This run uses the IHP SG13G2 PDK with a modified .lib file. The gates' delay, capacitance and power values were changed, so the results differ from those of the original IHP SG13G2. The other PDK files (.lef, .gds, wire RC) are unchanged.

==> config.mk <==
export PLATFORM = ihp-sg13g2
export DESIGN_NAME = tub_scan_controller
export DESIGN_NICKNAME = d
export VERILOG_FILES = /design/src/rtl/tub_scan_controller.sv
export SDC_FILE = /design/constraint.sdc
export NUM_CORES = 1
export LEC_CHECK = 0
export BUFFER_PORTS_ARGS = -buffer_cell sg13g2_buf_2
export CORE_UTILIZATION = 55
export CTS_CLUSTER_DIAMETER = 80
export DETAILED_ROUTE_END_ITERATION = 6
export LIB_FILES = /design/modified/sg13g2_stdcell_typ_1p20V_25C.lib
export PLACE_DENSITY = 0.89
export SLEW_MARGIN = 20
export SYNTH_ARGS = -nofsm -noshare
export SYNTH_HDL_FRONTEND = slang
export SYNTH_SLANG_ARGS = --single-unit
==> constraint.sdc <==
create_clock -name clk -period 0.9 [get_ports clk]
set_clock_uncertainty 0.05 [all_clocks]
set_input_delay 0.18 -clock clk [delete_from_list [all_inputs] [get_ports clk]]
set_output_delay 0.18 -clock clk [all_outputs]
set_load 0.005 [all_outputs]
==> src/rtl/tub_scan_controller.sv <==
// tub_scan_controller
//
// Time-multiplexes a DIGITS-wide seven-segment display through one shared
// single-digit hex decoder. A display word (one nibble per digit, digit 0
// rightmost) and a per-digit enable mask are scanned one digit at a time,
// each digit held for SCAN_DIV clock cycles.
//
// New words arrive over a valid/ready handshake. They are applied only at
// a frame boundary, which is the last cycle of the last digit. A frame is
// therefore never shown half old and half new.
//
// Optional build macro:
//   LEADING_ZERO_BLANK_EN - when defined, digit i>0 is also blanked if
//                           nibbles i..DIGITS-1 of the shown word are all
//                           zero. This test is ANDed with the enable mask.
//
// Ports:
//   clk         system clock, rising edge
//   rst         synchronous, active-high reset
//   load_valid  a new word and mask are offered
//   load_ready  a word can be accepted (no word is waiting for a boundary)
//   load_data   display word; nibble i drives digit i
//   load_mask   per-digit enable; 1 = digit lit
//   tub_data    nibble for the hex decoder
//   tub_sel     one-hot active-high digit select; all zero = blank
//   frame_done  one-cycle pulse on the last cycle of each frame
module tub_scan_controller #(
   parameter int DIGITS   = 8,
   parameter int SCAN_DIV = 100000,
   localparam int DATA_W  = 4 * DIGITS
) (
   input  logic              clk,
   input  logic              rst,
   input  logic              load_valid,
   output logic              load_ready,
   input  logic [DATA_W-1:0] load_data,
   input  logic [DIGITS-1:0] load_mask,
   output logic [3:0]        tub_data,
   output logic [DIGITS-1:0] tub_sel,
   output logic              frame_done
);

   localparam int CNT_W = (SCAN_DIV > 1) ? $clog2(SCAN_DIV) : 1;
   localparam int IDX_W = (DIGITS > 1) ? $clog2(DIGITS) : 1;
   localparam logic [CNT_W-1:0] DIV_LAST = CNT_W'(SCAN_DIV - 1);
   localparam logic [IDX_W-1:0] IDX_LAST = IDX_W'(DIGITS - 1);

   logic [CNT_W-1:0]  div_cnt_reg;
   logic [IDX_W-1:0]  idx_reg;
   logic [DATA_W-1:0] shown_data_reg;
   logic [DIGITS-1:0] shown_mask_reg;
   logic [DATA_W-1:0] pend_data_reg;
   logic [DIGITS-1:0] pend_mask_reg;
   logic              pending_reg;

   logic              div_last;
   logic              boundary;
   logic              accept;

   assign div_last = (div_cnt_reg == DIV_LAST);
   assign boundary = div_last && (idx_reg == IDX_LAST);
   // load_ready is ~pending, so an accept can never collide with a
   // pending word being applied on the same boundary.
   assign accept   = load_valid && !pending_reg;

   always_ff @(posedge clk) begin
      if (rst) begin
         div_cnt_reg    <= '0;
         idx_reg        <= '0;
         shown_data_reg <= '0;
         shown_mask_reg <= '1;
         pend_data_reg  <= '0;
         pend_mask_reg  <= '0;
         pending_reg    <= 1'b0;
      end else begin
         div_cnt_reg <= div_last ? '0 : div_cnt_reg + CNT_W'(1);

         if (div_last) begin
            idx_reg <= (idx_reg == IDX_LAST) ? '0 : idx_reg + IDX_W'(1);
         end

         if (boundary) begin
            if (pending_reg) begin
               shown_data_reg <= pend_data_reg;
               shown_mask_reg <= pend_mask_reg;
               pending_reg    <= 1'b0;
            end else if (accept) begin
               // Accepted on the boundary itself: go straight to the
               // display, since the next cycle starts a fresh frame.
               shown_data_reg <= load_data;
               shown_mask_reg <= load_mask;
            end
         end else if (accept) begin
            pend_data_reg <= load_data;
            pend_mask_reg <= load_mask;
            pending_reg   <= 1'b1;
         end
      end
   end

   // Per-digit decode: select match, nibble steering and blanking.
   logic [DIGITS-1:0] digit_hit;
   logic [DIGITS-1:0] digit_keep;
   logic [3:0]        digit_nib [DIGITS];

   genvar gi;
   generate
      for (gi = 0; gi < DIGITS; gi++) begin : g_digit
         assign digit_hit[gi] = (idx_reg == IDX_W'(gi));
         assign digit_nib[gi] = digit_hit[gi] ? shown_data_reg[4*gi +: 4] : 4'd0;
`ifdef LEADING_ZERO_BLANK_EN
         if (gi == 0) begin : g_lsd
            // The rightmost digit always shows, so a zero word reads "0".
            assign digit_keep[gi] = 1'b1;
         end else begin : g_upper
            assign digit_keep[gi] = |shown_data_reg[DATA_W-1:4*gi];
         end
`else
         assign digit_keep[gi] = 1'b1;
`endif
      end
   endgenerate

   always_comb begin
      tub_data = 4'd0;
      for (int i = 0; i < DIGITS; i++) begin
         tub_data = tub_data | digit_nib[i];
      end
   end

   assign tub_sel    = digit_hit & shown_mask_reg & digit_keep;
   assign frame_done = boundary;
   assign load_ready = ~pending_reg;

endmodule

==> ihp-sg13g2_excerpts/config.mk <==
# Some lines of ihp-sg13g2/config.mk
# A value set with ?= is a default, which the design's own settings replace.
export DONT_USE_CELLS += \
sg13g2_lgcp_1 \
sg13g2_sighold \
sg13g2_slgcp_1 \
sg13g2_dfrbp_2
export IO_PLACER_V ?= Metal2
export IO_PLACER_H ?= Metal3
export CORE_MARGIN ?= 17.5
export PLACE_DENSITY ?= 0.65
export MIN_ROUTING_LAYER    ?= Metal2
export MAX_ROUTING_LAYER    ?= Metal5
==> ihp-sg13g2_excerpts/tech.lef <==
# Some lines of ihp-sg13g2/lef/sg13g2_tech.lef
LAYER Metal1
  TYPE ROUTING ;
  DIRECTION HORIZONTAL ;
  PITCH 0.42 ;
  WIDTH 0.16 ;
END Metal1
LAYER Metal2
  TYPE ROUTING ;
  DIRECTION VERTICAL ;
  PITCH 0.48 ;
  WIDTH 0.20 ;
END Metal2
LAYER Metal3
  TYPE ROUTING ;
  DIRECTION HORIZONTAL ;
  PITCH 0.42 ;
  WIDTH 0.20 ;
END Metal3
LAYER Metal4
  TYPE ROUTING ;
  DIRECTION VERTICAL ;
  PITCH 0.48 ;
  WIDTH 0.20 ;
END Metal4
LAYER Metal5
  TYPE ROUTING ;
  DIRECTION HORIZONTAL ;
  PITCH 0.42 ;
  WIDTH 0.20 ;
END Metal5
# Some lines of ihp-sg13g2/lef/sg13g2_stdcell.lef
SITE CoreSite
  CLASS CORE ;
  SIZE 0.48 BY 3.78 ;
END CoreSite
==> ihp-sg13g2_excerpts/setRC.tcl <==
# Some lines of ihp-sg13g2/setRC.tcl
# Resistance in kohm and capacitance in pF, per um of wire. Final timing uses extracted values instead.
set_layer_rc -layer Metal2 -resistance 2.53519E-03 -capacitance 1.69121E-04
set_layer_rc -layer Metal3 -resistance 1.54329E-03 -capacitance 1.82832E-04
set_layer_rc -layer Metal4 -resistance 6.31424E-04 -capacitance 1.66454E-04
set_layer_rc -layer Metal5 -resistance 6.84051E-04 -capacitance 8.57431E-05
set_wire_rc -signal -resistance 2.07259E-03 -capacitance 1.73072E-04
set_wire_rc -clock -resistance 2.48603E-03 -capacitance 1.44812E-04
==> ihp-sg13g2_excerpts/modified/cells.lib <==
/* modified .lib (not the original values) */
/* An excerpt, not the whole library; the values are the modified ones that the flow read. Cells:
   for some kinds of gate, the type with the most total area after synthesis of the first run. It
   also covers part of the worst setup path after layout of the first run. Some of that path's arcs
   have their delay table, with only the index points near the path's slews and loads. Of an arc's
   conditions, only those that set its delay on the path are kept. Further tables are examples, with
   their first few index points only. Other cells, attributes and tables are omitted. */
/* /design/modified/sg13g2_stdcell_typ_1p20V_25C.lib (modified) */
library (sg13g2_stdcell_typ_1p20V_25C) {
  delay_model : table_lookup;
  capacitive_load_unit (1,pf);
  leakage_power_unit : "1pW";
  time_unit : "1ns";
  voltage_unit : "1V";
  nom_voltage : 1.2;
  power_lut_template (POWER_7x7ds1) {
    variable_1 : input_transition_time;
    variable_2 : total_output_net_capacitance;
  }
  lu_table_template (TIMING_DELAY_7x7ds1) {
    variable_1 : input_net_transition;
    variable_2 : total_output_net_capacitance;
  }
  power_lut_template (passive_POWER_7x1ds1) {
    variable_1 : input_transition_time;
  }
  cell (sg13g2_a21oi_1) {
    area : 9.072;
    cell_leakage_power : 125.925;
    pin (Y) {
      direction : "output";
      function : "!((A1*A2)+B1)";
      timing () {
        related_pin : "A1";
        timing_sense : negative_unate;
        timing_type : combinational;
        cell_rise (TIMING_DELAY_7x7ds1) {
          index_1 ("0.0186, 0.0966, 0.174");
          index_2 ("0.001, 0.0234");
          values ( \
            "0.0455029, 0.173342", \
            "0.0704684, 0.204827", \
            "0.0841345, 0.231298" \
          );
        }
      }
    }
    pin (A1) {
      direction : "input";
      capacitance : 0.00277281;
    }
    pin (A2) {
      direction : "input";
      capacitance : 0.00280553;
    }
    pin (B1) {
      direction : "input";
      capacitance : 0.00264803;
    }
  }
  cell (sg13g2_and2_1) {
    area : 9.072;
    cell_leakage_power : 138.986;
    pin (X) {
      direction : "output";
      function : "(A*B)";
      timing () {
        related_pin : "A";
        timing_sense : positive_unate;
        timing_type : combinational;
        cell_rise (TIMING_DELAY_7x7ds1) {
          index_1 ("0.0186, 0.0966, 0.174");
          index_2 ("0.001, 0.0234, 0.039");
          values ( \
            "0.053038, 0.108066, 0.143028", \
            "0.0787898, 0.134596, 0.169498", \
            "0.0956888, 0.152156, 0.187238" \
          );
        }
      }
    }
    pin (A) {
      direction : "input";
      capacitance : 0.00274596;
    }
    pin (B) {
      direction : "input";
      capacitance : 0.00273901;
    }
  }
  cell (sg13g2_buf_1) {
    area : 7.2576;
    cell_leakage_power : 100.388;
    pin (X) {
      direction : "output";
      function : "A";
    }
    pin (A) {
      direction : "input";
      capacitance : 0.00169754;
    }
  }
  cell (sg13g2_buf_2) {
    area : 9.072;
    pin (X) {
      direction : "output";
      function : "A";
      timing () {
        related_pin : "A";
        timing_sense : positive_unate;
        timing_type : combinational;
        cell_fall (TIMING_DELAY_7x7ds1) {
          index_1 ("0.0186, 0.0966");
          index_2 ("0.001, 0.0468");
          values ( \
            "0.0482277, 0.0968287", \
            "0.0768897, 0.126518" \
          );
        }
      }
    }
    pin (A) {
      direction : "input";
      capacitance : 0.00196444;
    }
  }
  cell (sg13g2_buf_8) {
    area : 23.5872;
    pin (X) {
      direction : "output";
      function : "A";
      timing () {
        related_pin : "A";
        timing_sense : positive_unate;
        timing_type : combinational;
        cell_rise (TIMING_DELAY_7x7ds1) {
          index_1 ("0.0186, 0.0966");
          index_2 ("0.001, 0.1872");
          values ( \
            "0.0441376, 0.101682", \
            "0.074006, 0.132479" \
          );
        }
      }
    }
    pin (A) {
      direction : "input";
      capacitance : 0.00642433;
    }
  }
  cell (sg13g2_dfrbpq_1) {
    area : 48.9888;
    cell_leakage_power : 336.941;
    pin (Q) {
      direction : "output";
      function : "IQ";
    }
    pin (CLK) {
      direction : "input";
      capacitance : 0.00235423;
      internal_power () {
        rise_power (passive_POWER_7x1ds1) {
          index_1 ("0.0186, 0.0966, 0.174");
          values ( \
            "0.00530246, 0.00511704, 0.00512971" \
          );
        }
      }
    }
    pin (D) {
      direction : "input";
      capacitance : 0.00120668;
    }
    pin (RESET_B) {
      direction : "input";
      capacitance : 0.00432366;
    }
    ff (IQ,IQN) {
      clear : "RESET_B'";
      clocked_on : "CLK";
      next_state : "D";
    }
  }
  cell (sg13g2_dfrbpq_2) {
    area : 50.8032;
    pin (Q) {
      direction : "output";
      function : "IQ";
      timing () {
        related_pin : "CLK";
        timing_sense : non_unate;
        timing_type : rising_edge;
        cell_rise (TIMING_DELAY_7x7ds1) {
          index_1 ("0.0186, 0.0966");
          index_2 ("0.001, 0.0468");
          values ( \
            "0.167479, 0.239245", \
            "0.205028, 0.276785" \
          );
        }
      }
    }
    pin (CLK) {
      direction : "input";
      capacitance : 0.0023622;
    }
    pin (D) {
      direction : "input";
      capacitance : 0.00120979;
    }
    pin (RESET_B) {
      direction : "input";
      capacitance : 0.00436111;
    }
    ff (IQ,IQN) {
      clear : "RESET_B'";
      clocked_on : "CLK";
      next_state : "D";
    }
  }
  cell (sg13g2_inv_1) {
    area : 5.4432;
    cell_leakage_power : 62.3732;
    pin (Y) {
      direction : "output";
      function : "!(A)";
      timing () {
        related_pin : "A";
        timing_sense : negative_unate;
        timing_type : combinational;
        cell_rise (TIMING_DELAY_7x7ds1) {
          index_1 ("0.0186, 0.0966");
          index_2 ("0.001, 0.0234, 0.039");
          values ( \
            "0.0176856, 0.0730113, 0.110198", \
            "0.0342567, 0.109546, 0.148214" \
          );
        }
      }
    }
    pin (A) {
      direction : "input";
      capacitance : 0.00263805;
    }
  }
  cell (sg13g2_mux2_1) {
    area : 18.144;
    pin (X) {
      direction : "output";
      function : "(!S*A0)+(S*A1)";
      timing () {
        related_pin : "A0";
        timing_sense : positive_unate;
        timing_type : combinational;
        cell_fall (TIMING_DELAY_7x7ds1) {
          index_1 ("0.0186, 0.0966");
          index_2 ("0.001, 0.0234");
          values ( \
            "0.13606, 0.240262", \
            "0.180296, 0.286026" \
          );
        }
      }
    }
    pin (A0) {
      direction : "input";
      capacitance : 0.00211322;
    }
    pin (A1) {
      direction : "input";
      capacitance : 0.0021923;
    }
    pin (S) {
      direction : "input";
      capacitance : 0.00383824;
    }
  }
  cell (sg13g2_mux4_1) {
    area : 38.1024;
    cell_leakage_power : 297.584;
    pin (X) {
      direction : "output";
      function : "(A0*(!S0*!S1))+(A1*(S0*!S1))+(A2*(!S0*S1))+(A3*(S0*S1))";
      timing () {
        related_pin : "S0";
        timing_sense : negative_unate;
        timing_type : combinational;
        when : "(A2 * !A3 * S1)";
        cell_fall (TIMING_DELAY_7x7ds1) {
          index_1 ("0.0186, 0.0966");
          index_2 ("0.001, 0.0234");
          values ( \
            "0.272769, 0.386091", \
            "0.328199, 0.441323" \
          );
        }
      }
    }
    pin (A0) {
      direction : "input";
      capacitance : 0.00211462;
    }
    pin (A1) {
      direction : "input";
      capacitance : 0.0020974;
    }
    pin (A2) {
      direction : "input";
      capacitance : 0.0021136;
    }
    pin (A3) {
      direction : "input";
      capacitance : 0.00216054;
    }
    pin (S0) {
      direction : "input";
      capacitance : 0.00626907;
    }
    pin (S1) {
      direction : "input";
      capacitance : 0.00381372;
    }
  }
  cell (sg13g2_nand4_1) {
    area : 10.8864;
    cell_leakage_power : 72.3417;
    pin (Y) {
      direction : "output";
      function : "!(A*B*C*D)";
      timing () {
        related_pin : "A";
        timing_sense : negative_unate;
        timing_type : combinational;
        cell_rise (TIMING_DELAY_7x7ds1) {
          index_1 ("0.0186, 0.0966");
          index_2 ("0.001, 0.0234, 0.039");
          values ( \
            "0.0237113, 0.0789546, 0.11657", \
            "0.045697, 0.116578, 0.15533" \
          );
        }
      }
      internal_power () {
        related_pin : "D";
        rise_power (POWER_7x7ds1) {
          index_1 ("0.0186, 0.0966, 0.174");
          index_2 ("0.001, 0.0234");
          values ( \
            "0.00213608, 0.00210176", \
            "0.00195102, 0.00202562", \
            "0.00197173, 0.00197468" \
          );
        }
      }
    }
    pin (A) {
      direction : "input";
      capacitance : 0.00209585;
    }
    pin (B) {
      direction : "input";
      capacitance : 0.00219755;
    }
    pin (C) {
      direction : "input";
      capacitance : 0.00221122;
    }
    pin (D) {
      direction : "input";
      capacitance : 0.00218952;
    }
  }
  cell (sg13g2_nor4_2) {
    area : 21.7728;
    cell_leakage_power : 159.628;
    pin (Y) {
      direction : "output";
      function : "!(A+B+C+D)";
      timing () {
        related_pin : "A";
        timing_sense : negative_unate;
        timing_type : combinational;
        cell_rise (TIMING_DELAY_7x7ds1) {
          index_1 ("0.0186, 0.0966");
          index_2 ("0.001, 0.0468");
          values ( \
            "0.0989716, 0.343641", \
            "0.121627, 0.366787" \
          );
        }
      }
    }
    pin (A) {
      direction : "input";
      capacitance : 0.00437675;
    }
    pin (B) {
      direction : "input";
      capacitance : 0.00434504;
    }
    pin (C) {
      direction : "input";
      capacitance : 0.00431077;
    }
    pin (D) {
      direction : "input";
      capacitance : 0.00420582;
    }
  }
  cell (sg13g2_o21ai_1) {
    area : 9.072;
    cell_leakage_power : 146.902;
    pin (Y) {
      direction : "output";
      function : "!((A1+A2)*B1)";
      timing () {
        related_pin : "A1";
        timing_sense : negative_unate;
        timing_type : combinational;
        cell_rise (TIMING_DELAY_7x7ds1) {
          index_1 ("0.0186, 0.0966, 0.174");
          index_2 ("0.001, 0.0234");
          values ( \
            "0.0581521, 0.194555", \
            "0.082953, 0.222748", \
            "0.0990791, 0.246876" \
          );
        }
      }
    }
    pin (A1) {
      direction : "input";
      capacitance : 0.00360756;
    }
    pin (A2) {
      direction : "input";
      capacitance : 0.00357444;
    }
    pin (B1) {
      direction : "input";
      capacitance : 0.0034343;
    }
  }
  cell (sg13g2_or4_1) {
    area : 14.5152;
    cell_leakage_power : 93.0817;
    pin (X) {
      direction : "output";
      function : "(A+B+C+D)";
      timing () {
        related_pin : "A";
        timing_sense : positive_unate;
        timing_type : combinational;
        cell_rise (TIMING_DELAY_7x7ds1) {
          index_1 ("0.0186, 0.0966, 0.174");
          index_2 ("0.001, 0.0234, 0.039");
          values ( \
            "0.0574175, 0.116612, 0.15417", \
            "0.0940355, 0.1531, 0.19067", \
            "0.119339, 0.179454, 0.216887" \
          );
        }
      }
      internal_power () {
        related_pin : "D";
        rise_power (POWER_7x7ds1) {
          index_1 ("0.0186, 0.0966");
          index_2 ("0.001, 0.0234");
          values ( \
            "0.00324063, 0.00349492", \
            "0.0031173, 0.00331239" \
          );
        }
      }
    }
    pin (A) {
      direction : "input";
      capacitance : 0.00214792;
    }
    pin (B) {
      direction : "input";
      capacitance : 0.00207263;
    }
    pin (C) {
      direction : "input";
      capacitance : 0.00204544;
    }
    pin (D) {
      direction : "input";
      capacitance : 0.0019773;
    }
  }
  cell (sg13g2_tiehi) {
    area : 7.2576;
    cell_leakage_power : 36.001;
    pin (L_HI) {
      direction : "output";
      function : "1";
    }
  }
  cell (sg13g2_xnor2_1) {
    area : 14.5152;
    cell_leakage_power : 163.604;
    pin (Y) {
      direction : "output";
      function : "!(A^B)";
      timing () {
        related_pin : "A";
        timing_sense : non_unate;
        timing_type : combinational;
        cell_rise (TIMING_DELAY_7x7ds1) {
          index_1 ("0.0186, 0.0966");
          index_2 ("0.001, 0.0234");
          values ( \
            "0.041885, 0.14354", \
            "0.0630921, 0.168309" \
          );
        }
      }
    }
    pin (A) {
      direction : "input";
      capacitance : 0.00573423;
    }
    pin (B) {
      direction : "input";
      capacitance : 0.00519008;
    }
  }
}
(results with the modified .lib)
; Word level (Yosys, flattened, before mapping)
; Cells that the tools add are included.
[totals]
output_inout_bits = 14
latch_bits = 0
romBits = 0
ramBits = 0
memories = 0
register_bits = 101
[op_classes]
addsub = 2
n_reduce_logical = 9
shifts = 0
n_bitwise = 10
n_mul = 0
div = 0
n_eq_ne = 8
mux = 13
n_lt_le_gt_ge = 0
[op_table]
columns = operator, n
row1 = $mux W32, 2
row2 = $mux W4, 8
row3 = $or A4 B4 Y4, 7
row4 = $add A17 B1 Y17 const B, 1
row5 = $eq A17 B17 Y1 const B, 1
row6 = $mux W8, 2
row7 = $eq A3 B3 Y1 const B, 4
row8 = $and A8 B8 Y8, 1
row9 = $eq A3 B2 Y1 const B, 2
row10 = $reduce_and A2 Y1, 2
row11 = $reduce_or A2 Y1, 2
row12 = $add A3 B1 Y3 const B, 1
row13 = $eq A3 B1 Y1 const B, 1
row14 = $logic_not A3 Y1, 1
row15 = $mux W3, 1
row16 = $logic_and A1 B1 Y1, 2
row17 = $not A1 Y1, 2
row18 = $reduce_bool A2 Y1, 1
row19 = $logic_not A1 Y1, 1

; Longest topological paths before layout
; Gate-level depths: netlist of the first run.
[logic_depth]
word_depth = 9
depth_mapped = 9
ltp_nobuf = 4

; Worst setup path after synthesis of the first run
; Ideal clock, no wire load.
[synth_path]
path_type = flip-flop to output port
startpoint = reg idx_reg[0]
endpoint = out tub_data[2]
required_time_ns = 0.670
n_path_buf = 2
path_stages_with_launch = 5
slack_ns = -0.120
arrival_ns = 0.790
path_cell_list = dfrbpq_1 > buf_8 > buf_2 > mux4_1 > mux2_1
[synth_between]
elab_chain_cells = 9
[synth_rtl]
columns = item, line
row1 = start: declaration, 49  ; logic [IDX_W-1:0] idx_reg;
row2 = start signal: assignment, 79  ; idx_reg <= (idx_reg == IDX_LAST) ? '0 : idx_reg + IDX_W'(1);
row3 = $eq A3 B1 Y1 / $logic_not A3 Y1 (equally long branches), 109  ; assign digit_hit[gi] = (idx_reg == IDX_W'(gi));
row4 = $mux W4, 110  ; assign digit_nib[gi] = digit_hit[gi] ? shown_data_reg[4*gi +: 4] : 4'd0;
row5 = $or A4 B4 Y4 (6 in a row), 127  ; tub_data = tub_data | digit_nib[i];
row6 = $or A4 B4 Y4 *, 127
row7 = end: declaration, 38  ; output logic [3:0] tub_data,
; Every way passes the cells marked *; elsewhere a longest branch is shown, timed or not.

; Worst setup path in the final report of the first run
; Same ends and word-level chain as after synthesis.

; Use of the excerpt's cells after synthesis of the first run
[synth_cell_usage]
columns = lib_cell, n, total_area_um2
row1 = dfrbpq_1, 101, 4947.9
row2 = nand4_1, 116, 1262.8
row3 = or4_1, 37, 537.1
row4 = a21oi_1, 47, 426.4
row5 = buf_1, 57, 413.7
row6 = nor4_2, 18, 391.9
row7 = and2_1, 34, 308.4
row8 = inv_1, 49, 266.7
row9 = mux4_1, 6, 228.6
row10 = buf_8, 9, 212.3
row11 = buf_2, 19, 172.4
row12 = xnor2_1, 11, 159.7
row13 = mux2_1, 7, 127.0
row14 = o21ai_1, 7, 63.5
row15 = tiehi, 1, 7.3
row16 = types not in the excerpt (17), 256, 2598.1
row17 = total, 775, 12123.7

; Worst setup path after layout of the first run, arc by arc
; Extracted parasitics: loads include the wires, and delays are computed at the effective capacitance, not at the whole load.
[layout_path_start]
path_type = flip-flop to output port
launch_clock_arrival_ns = 0.2043
[layout_path_arcs]
columns = lib_cell, pins, edge_in_out, wire_delay_in_ns, in_slew_ns, output_load_pF, cell_delay_ns
row1 = dfrbpq_2, CLK to Q, rise to rise, 0.0000, 0.0202, 0.0414, 0.2307
row2 = buf_8, A to X, rise to rise, 0.0015, 0.0942, 0.0583, 0.0906
row3 = mux4_1, S0 to X, rise to fall, 0.0015, 0.0344, 0.0117, 0.3382
row4 = mux2_1, A0 to X, fall to fall, 0.0002, 0.0898, 0.0099, 0.2182
row5 = buf_2, A to X, fall to fall, 0.0001, 0.0758, 0.0117, 0.0807
[layout_capture]
arrival_ns = 1.1664
required_time_ns = 0.6700
slack_ns = -0.4964

(results with the modified .lib)
==> flow_summary.yaml, run 1 <==
clock_network:
  cts_sinks: 101
  cts_tree: "built"
  clkTransAtPathRegs_ns: 0.02
  cts_max_level: 4
  cts_root_buffer: "buf_8"
  cts_max_path_buffers: 2
  cts_buffers: 17
  clk_latency_ns: 0.21
  cts_hold_buf: 0
grt:
  overflow: 0
  first_global_vias: 7913
  grt_pass1_wl_mm: 59.70
  grt_max_degree: 17
  grt.total_usage: 0.1590
  antenna_found_initial: 0
power_and_ir_drop:
  p_leak_nw: 310.4
  pwr_density_cell_nw_per_um2: 410.8
  clkPwrFrac: 0.449
  ir_drop_v: 0.02057
  p_int_mw: 5.066
  comb_power_share: 0.126
  p_switching_mw: 2.269
  p_total_mw: 7.335
  p_seq_frac: 0.425
  switching_share: 0.3093
die:
  num_tap_cells: 0
  die_area_um2: 33660
  fp.dieH_um: 183.5
  die_width_um: 183.5
  start_util: 0.5709
  core_area_um2: 21240
  boundaryPins: 57
  num_rows: 38
route:
  routed_wl_mm: 48.74
  metal2_length_mm: 18.99
  vias_per_cell: 7.947
  vias: 9210
  route.detailed.wl_per_inst_um: 42.05
  dr_wl_metal3_mm: 17.70
  dr.pass1.iters: 5
  wl_metal4_mm: 11.53
  ant_nets: 0
  drc: 0
  drt_iter0_markers: 1448
yosys:
  ys_seq_elements: 101
  synth-warning-count: 1
  syn_inst: 775
  synth-simple-area-share: 0.3569
  synth_xor_area_frac: 0.01796
  syn-cell-area_um2: 12120
  synthMuxAreaShare: 0.02933
  synthDominantCellAreaShare: 0.4081
  avgSynthCellArea_um2: 15.64
  synthFlopType: "dfrbpq_1"
  yosysUniqueCellTypes: 32
  synth_compound_area_frac: 0.07751
  yosys.area.top_type: "dfrbpq_1"
  synth_comb_area_leader: "simple AND/OR/NAND/NOR gates"
  yosysSeqAreaShare: 0.4081
  synthTopCellsByArea: "dfrbpq_1 (41%), nand4_1 (10%), or4_1 (4.4%)"
sta:
  finalHoldViolations: 0
  drv_slew: 0
  rsz0062_at_grt: "true"
  worst_slew_pin_slew_ns: 0.2245
  fmax_ghz: 0.7161
  setup_viol: 110
  slew_headroom: 0.9105
  fin_worst_hold_slack_ns: 0.1068
  layout_setup_ws_ns: -0.4964
  period_needed_ns: 1.396
  period_share: 1.552
  fanout_violations: 1
critical_path:
  end_kind: "output port"
  reg2regPathDepth: 9
  critPathKind: "flop to output port"
  crit_path_max_fanout: 4
  arrival_ns: 1.17
  r2r-end: "shown_data_reg[21]"
  r2r_start: "idx_reg[0]"
  cp_data_required_time_ns: 0.67
  r2r_slack_ns: -0.49
  startpoint_type: "flop"
placed_design:
  gp_congestion: 0.4787
  port_buffers: 56
  post_dp_cell_area_um2: 14150
  hpwl_mm: 19.97
  dp.cells: 1060
final_layout:
  final_layout_size_suffix_gt1_frac: 0.2701
  instances_no_fill: 1159
  design_area_um2: 17850
  syn2layout_area_growth_pct: 47.26
  utilization: 0.8407
  fillers: 576
  diodes: 0
  nNetsFinal: 1189
flow_run:
  drv_cap: 0
hold_path:
  min-delay-start: "load_data[6]"
  hold_path.class: "input pin to flop"
  hold_depth: 3
  min_to: "pend_data_reg[6]"
status:
  violations: "fanout limit, setup timing"
  status: "finished with violations"
kinds of logic (layout without fill, tap and decap cells):
| logic type | after synthesis | after routing |
|---|---|---|
| and+or+nand+nor | 405 | 405 |
| AOI/OAI and AO/OA | 90 | 90 |
| DFF | 101 | 101 |
| buffers and inverters | 150 | 434 |
| muxes | 13 | 13 |
| other | 1 | 101 |
| xor gates and xnor gates | 15 | 15 |
what timing repair did:
action	CTS	global route
setup buffers	32	53
pin swaps	96	74
setup endpoints to repair	110	110
gates resized for setup	185	115
worst max path at each step:
stage,start,to,slack (ns)
3_5_place_dp,div_cnt_reg[14],shown_data_reg[0],-0.27
5_1_grt,div_cnt_reg[14],shown_data_reg[21],-0.54
4_1_cts,idx_reg[0],tub_data[3],-0.40
3_3_place_gp,idx_reg[0],tub_data[2],-0.23
6_report,idx_reg[0],tub_data[2],-0.50
2_1_floorplan,div_cnt_reg[14],idx_reg[2],-0.09
per-stage QoR:
step           worst slack, ns  setup TNS, ns
2_1_floorplan         -0.09254         -3.851
3_3_place_gp           -0.2282         -17.50
3_5_place_dp           -0.2681         -21.13
4_1_cts                -0.4025         -24.77
5_1_grt                -0.5419         -43.33
6_report               -0.4964         -38.48
placed cells by master (no fill, tap or decap), types with 9 or more instances in the layout:
| cell type | netlist | final |
|---|---|---|
| nor2_1 | 39 | 24 |
| buf_8 | 9 | 38 |
| inv_1 | 49 | 57 |
| dfrbpq_1 | 101 | 90 |
| nand2_1 | 13 | 11 |
| and2_1 | 34 | 34 |
| buf_16 | 1 | 50 |
| nor2b_1 | 39 | 39 |
| tiehi | 1 | 101 |
| dfrbpq_2 | 0 | 11 |
| or4_1 | 37 | 37 |
| xnor2_1 | 11 | 11 |
| a21oi_2 | 0 | 9 |
| buf_2 | 19 | 130 |
| a21oi_1 | 47 | 38 |
| a21o_1 | 32 | 32 |
| buf_1 | 57 | 151 |
| nor4_2 | 18 | 47 |
| nand4_1 | 116 | 116 |
| nand3_1 | 51 | 51 |
| nor2_2 | 0 | 15 |
area by class of cell:
class / instances / area (um2) / share of cell area
inverters: 49 / 297.6 / 0.01667
tie cells: 101 / 733.0 / 0.04106
multi-input cells: 523 / 6283 / 0.3519
repair buffers: 353 / 4734 / 0.2651
clock buffers: 21 / 778.4 / 0.04360
flip-flops and latches: 101 / 4968 / 0.2783
clock inverters: 11 / 59.88 / 0.003354
layer usage:
metal | vias up | part of all wire | global-route usage
Metal5 | - | 0.011 | 0
Metal2 | 4246 | 0.39 | 0.4059
Metal3 | 1298 | 0.36 | 0.2094
Metal4 | 102 | 0.24 | 0.04860
Metal1 | 3564 | - | -
worst max-delay path: stages, from the launching register on:
cell	delay (ns)
dfrbpq_2	0.23
buf_8	0.09
mux4_1	0.34
mux2_1	0.22
buf_2	0.08
power groups by stage:
stage / clock network (mW) / registers [mW] / logic, mW
2_1_floorplan: 0 / 3.07 / 0.374
3_3_place_gp: 0 / 3.09 / 0.614
3_5_place_dp: 0 / 3.10 / 0.634
4_1_cts: 3.08 / 3.08 / 0.693
5_1_grt: 3.42 / 3.12 / 0.962
6_report: 3.30 / 3.12 / 0.921
synthesized netlist by cell type (all sizes together), types with 8 or more instances:
library cell  number
nand4            116
buf              101
dfrbpq           101
nand3             51
nor4              50
inv               49
a21oi             47
nor2              39
nor2b             39
or4               37
and2              34
a21o              32
nand2             13
xnor2             11
nor3               8
No activity file was read; power rests on OpenSTA's default activity.
==> run 2: changes to the inputs <==
- ABC_AREA: default -> 1
- CORE_UTILIZATION: 55 -> 53
- PLACE_DENSITY: 0.89 -> 0.88
(results with the modified .lib)
==> flow_summary.yaml, run 2 <==
route:
  drt_iter0_markers: 894
  route.detailed.wl_per_inst_um: 33.90
  routed_wl_mm: 32.51
  dr.pass1.iters: 5
  vias_per_cell: 6.820
  ant_nets: 0
  vias: 6540
  drc: 0
grt:
  grt.total_usage: 0.1370
  grt_max_degree: 17
  overflow: 0
  first_global_vias: 5958
  antenna_found_initial: 0
  grt_pass1_wl_mm: 42.96
sta:
  fmax_ghz: 0.7024
  worst_slew_pin_slew_ns: 0.2079
  period_share: 1.582
  drv_slew: 0
  rsz0062_at_grt: "true"
  slew_headroom: 0.9171
  fin_tns_setup_ns: -42.87
  layout_setup_ws_ns: -0.5236
  period_needed_ns: 1.424
  fanout_violations: 1
  setup_viol: 112
  fin_worst_hold_slack_ns: 0.04419
  finalHoldViolations: 0
critical_path:
  startpoint_type: "flop"
  cp_data_required_time_ns: 0.95
  cp_slowest_cell: "dfrbpq_1"
  critPathMaxStageDelay_ns: 0.18
  arrival_ns: 1.47
  critPathKind: "flop to flop"
  r2r_start: "div_cnt_reg[12]"
  crit_path_max_fanout: 6
  cpMostUsedCell: "nor4_2"
  path_cells: "buf_1 -> nor4_2 -> nand4_1 -> nor4_2 -> nand3_1 -> buf_2 -> nor2_2 -> buf_8 -> buf_16 -> nand2b_1 -> a21oi_1"
  cp-startpoint: "div_cnt_reg[12]"
  end_kind: "flop"
placed_design:
  port_buffers: 56
  preCtsSetupSlack_ns: -0.3482
  hpwl_mm: 15.41
  post_dp_cell_area_um2: 11430
  gp_congestion: 0.4786
  dp.cells: 867
flow_run:
  drv_cap: 0
final_layout:
  multi_input_area_um2: 4805
  nNetsFinal: 993
  diodes: 0
  final_layout_size_suffix_gt1_frac: 0.3816
  regArea_um2: 4959
  design_area_um2: 14280
  syn2layout_area_growth_pct: 54.30
  fillers: 488
  final_common_cell: "buf_1"
  utilization: 0.8449
  final_cell_mix: "buf_1 (129), tiehi (101), dfrbpq_1 (95), buf_2 (86), a21oi_2 (60)"
  instances_no_fill: 959
yosys:
  synthFlopType: "dfrbpq_1"
  synthTopCellsByArea: "dfrbpq_1 (53%), a21oi_1 (11%), nor2_1 (5.4%)"
  avgSynthCellArea_um2: 15.10
  synth_commonest_cells: "a21oi_1 (115), dfrbpq_1 (101), nor2_1 (69)"
  yosysUniqueCellTypes: 21
  syn-cell-area_um2: 9255
  syn_inst: 613
  ys_seq_elements: 101
  synth.most_common_cell: "a21oi_1"
  yosysSeqAreaShare: 0.5346
  yosys.area.top_type: "dfrbpq_1"
  synth-warning-count: 1
  synthDominantCellAreaShare: 0.5346
die:
  num_tap_cells: 0
  boundaryPins: 57
  num_rows: 34
  core_area_um2: 16900
  fp.dieH_um: 167.1
  start_util: 0.5476
  die_width_um: 167.1
  die_area_um2: 27940
hold_path:
  min-delay-start: "load_data[10]"
  hold_path.class: "input pin to flop"
power_and_ir_drop:
  p_leak_nw: 238.7
  p_total_mw: 5.904
  ir_drop_v: 0.01249
  pwr_density_cell_nw_per_um2: 413.4
clock_network:
  cts_sinks: 101
  cts_root_buffer: "buf_4"
  cts_tree: "built"
  cts_max_level: 4
  clk_latency_ns: 0.24
  cts_max_path_buffers: 2
  cts_buffers: 17
  clkTransAtPathRegs_ns: 0.03
status:
  violations: "fanout limit, setup timing"
  status: "finished with violations"
## run 2: cell type report
| class | count | share of cell area |
|---|---|---|
| flip-flops and latches | 101 | 0.3472 |
| repair buffers | 261 | 0.2175 |
| clock buffers | 17 | 0.02744 |
| tie cells | 101 | 0.05133 |
| clock inverters | 11 | 0.004193 |
| multi-input cells | 436 | 0.3364 |
| inverters | 32 | 0.01588 |
## run 2: timing repair
item | CTS | global route
setup buffers | 58 | 31
endpoints found under the setup margin | 113 | 113
pin swaps | 32 | 30
hold buffers | 0 | 0
gates resized for setup | 200 | 90
cloned | 0 | 0
## run 2: logic make-up after synthesis
group                     Yosys count  share of synthesized area
and+or+nand+nor                   303                     0.2772
AOI/OAI and AO/OA                 132                     0.1325
DFF                               101                     0.5346
buffers and inverters              75                    0.05333
xor gates and xnor gates            1                   0.001568
other                               1                  0.0007842
## run 2: per-layer routing
layer	wire (um)	global-route usage
Metal3	11070	0.1598
Metal2	15490	0.3834
Metal4	5861	0.03782
Metal5	93	0
## run 2: path summary, 6_finish.rpt
path,slack (ns),cells after the start,to
setup / recovery,-0.52,11,shown_data_reg[10]
hold / removal,0.04,3,pend_data_reg[10]
setup reg to reg,-0.52,11,shown_data_reg[10]
hold reg to reg,0.24,2,pend_data_reg[18]
## run 2: critical path, delay by kind of cell, from the launching register on
family / cells / cell delay (ns)
buf+inv: 4 / 0.31
compound gates: 1 / 0.10
simple gates: 6 / 0.64
flops: 1 / 0.18
## run 2: report_power, final
| group | switching [mW] | total (mW) | internal (mW) |
|---|---|---|---|
| Clock | 1.16 | 2.07 | 0.909 |
| Sequential | 0.0705 | 3.05 | 2.98 |
| Combinational | 0.491 | 0.790 | 0.299 |
==> run 3: changes to the inputs <==
- CORE_UTILIZATION: 53 -> 63
- PLACE_DENSITY: 0.88 -> 0.95
- SLEW_MARGIN: 20 -> 30
- TNS_END_PERCENT: default -> 10
- clock period: 0.9 -> 1.8 ns (I/O delays scaled with it)
(results with the modified .lib)
==> flow_summary.yaml, run 3 (same netlist as run 2, synthesis figures left out) <==
status:
  status: "finished with violations"
  violations: "fanout limit"
grt:
  grt_max_degree: 17
  grt_pass1_wl_mm: 28.42
  first_global_vias: 4646
  antenna_found_initial: 0
  grt.total_usage: 0.1007
  overflow: 0
clock_network:
  clk_latency_ns: 0.23
  post_cts_resized: 0
  cts_tree: "built"
  cts_max_path_buffers: 2
  cts_setup_buffers: 0
  cts_sinks: 101
  cts_hold_buf: 0
  clkTransAtPathRegs_ns: 0.02
  cts_buffers: 17
  cts_root_buffer: "buf_4"
  cts_max_level: 4
sta:
  slew_headroom: 0.8979
  worst_slew_pin_slew_ns: 0.2561
  finalHoldViolations: 0
  fin_tns_setup_ns: 0
  fmax_ghz: 0.6134
  setup_viol: 0
  fin_worst_hold_slack_ns: 0.2095
  period_share: 0.9057
  rsz0062_at_grt: "false"
  drv_slew: 0
  period_needed_ns: 1.630
  fanout_violations: 1
die:
  start_util: 0.6556
  num_rows: 31
  num_tap_cells: 0
  die_width_um: 156.2
  boundaryPins: 57
  die_area_um2: 24400
  fp.dieH_um: 156.2
  core_area_um2: 14120
final_layout:
  nNetsFinal: 847
  utilization: 0.7831
  syn2layout_area_growth_pct: 19.45
  final_layout_size_suffix_gt1_frac: 0.09963
  final_cell_mix: "a21oi_1 (115), dfrbpq_1 (101), tiehi (101), nor2_1 (69), buf_2 (59)"
  final_common_cell: "a21oi_1"
  diodes: 0
  design_area_um2: 11060
power_and_ir_drop:
  pwr_density_cell_nw_per_um2: 242.0
  ir_drop_v: 0.003525
  p_int_mw: 2.024
  p_switching_uw: 651.0
  p_total_mw: 2.675
  p_seq_frac: 0.565
  clkPwrFrac: 0.349
  switching_share: 0.2433
  comb_power_share: 0.086
  p_leak_nw: 185.3
critical_path:
  cp-startpoint: "div_cnt_reg[9]"
  r2r_start: "div_cnt_reg[9]"
  crit_path_max_fanout: 7
  r2r_slack_ns: 0.17
  r2r-end: "shown_data_reg[24]"
  end_kind: "flop"
  critPathKind: "flop to flop"
  reg2regPathDepth: 10
  arrival_ns: 1.67
  cp_data_required_time_ns: 1.84
  critPathMaxStageDelay_ns: 0.22
  cp_slowest_cell: "nand3_1"
  startpoint_type: "flop"
  path_cells: "nand2_1 -> inv_1 -> nand4_1 -> nor4_1 -> nand3_1 -> nor2_1 -> buf_2 -> buf_1 -> nand2b_1 -> a21oi_1"
placed_design:
  port_buffers: 56
  hpwl_mm: 13.71
  post_dp_cell_area_um2: 10600
  gp_congestion: 0.4858
route:
  vias_per_cell: 5.771
  drc: 0
  dr.pass1.iters: 5
  vias: 4692
  route.detailed.wl_per_inst_um: 21.50
  drt_iter0_markers: 371
  ant_nets: 0
  routed_wl_mm: 17.48
flow_run:
  drv_cap: 0
hold_path:
  min-delay-start: "div_cnt_reg[0]"
  min_to: "div_cnt_reg[0]"
  hold_depth: 1
  hold_path.class: "flop to flop"
==> run 3: cell types whose count changed in the layout (fill, tap and decap cells not counted), sizes merged <==
cell	delta
buf	-146
==> run 3: area by class of cell <==
cell class | instances | area [um2]
clock buffer | 17 | 391.9
clock inverter | 11 | 59.88
fill | 558 | 3063
inverter | 32 | 174.2
multi-input combinational | 436 | 3807
sequential | 101 | 4948
tie | 101 | 733.0
timing repair buffer | 115 | 941.7
==> run 3: how the worst max path moves through the flow <==
stage | end | slack [ns] | cells past startpoint
finish | shown_data_reg[24] | 0.17 | 10
floorplan | div_cnt_reg[16] | 0.71 | 9
detailed placement | shown_data_reg[24] | 0.24 | 10
global placement | shown_data_reg[25] | 0.43 | 9
global route | shown_data_reg[28] | 0.03 | 10
CTS | shown_data_reg[24] | 0.21 | 10
==> run 3: critical path, delay by kind of cell, from the launching register on <==
kind	cells	cell delay (ns)
AOI/OAI and AO/OA	1	0.08
buffers and inverters	3	0.30
DFF	1	0.19
and+or+nand+nor	6	0.88
==> run 3: metal layers <==
metal / routed length (um) / global-route usage / vias up
Metal3: 6683 / 0.1403 / 190
Metal4: 1210 / 0.004494 / 4
Metal2: 9549 / 0.2740 / 2084
Metal1: - / - / 2414
Metal5: 35 / 0 / -
==> run 3: power groups by stage <==
stage               Clock [mW]  Sequential [mW]  Combinational (mW)
global placement             0             1.52               0.208
CTS                      0.953             1.51               0.223
global route              1.04             1.51               0.265
finish                   0.934             1.51               0.230
detailed placement           0             1.52               0.220
floorplan                    0             1.51               0.144
==> run 3: stage by stage <==
stage / cells / setup slack, ns
CTS: 813 / 0.2056
finish: 813 / 0.1698
global route: 813 / 0.03280
floorplan: 713 / 0.7085
global placement: 785 / 0.4287
detailed placement: 785 / 0.2361
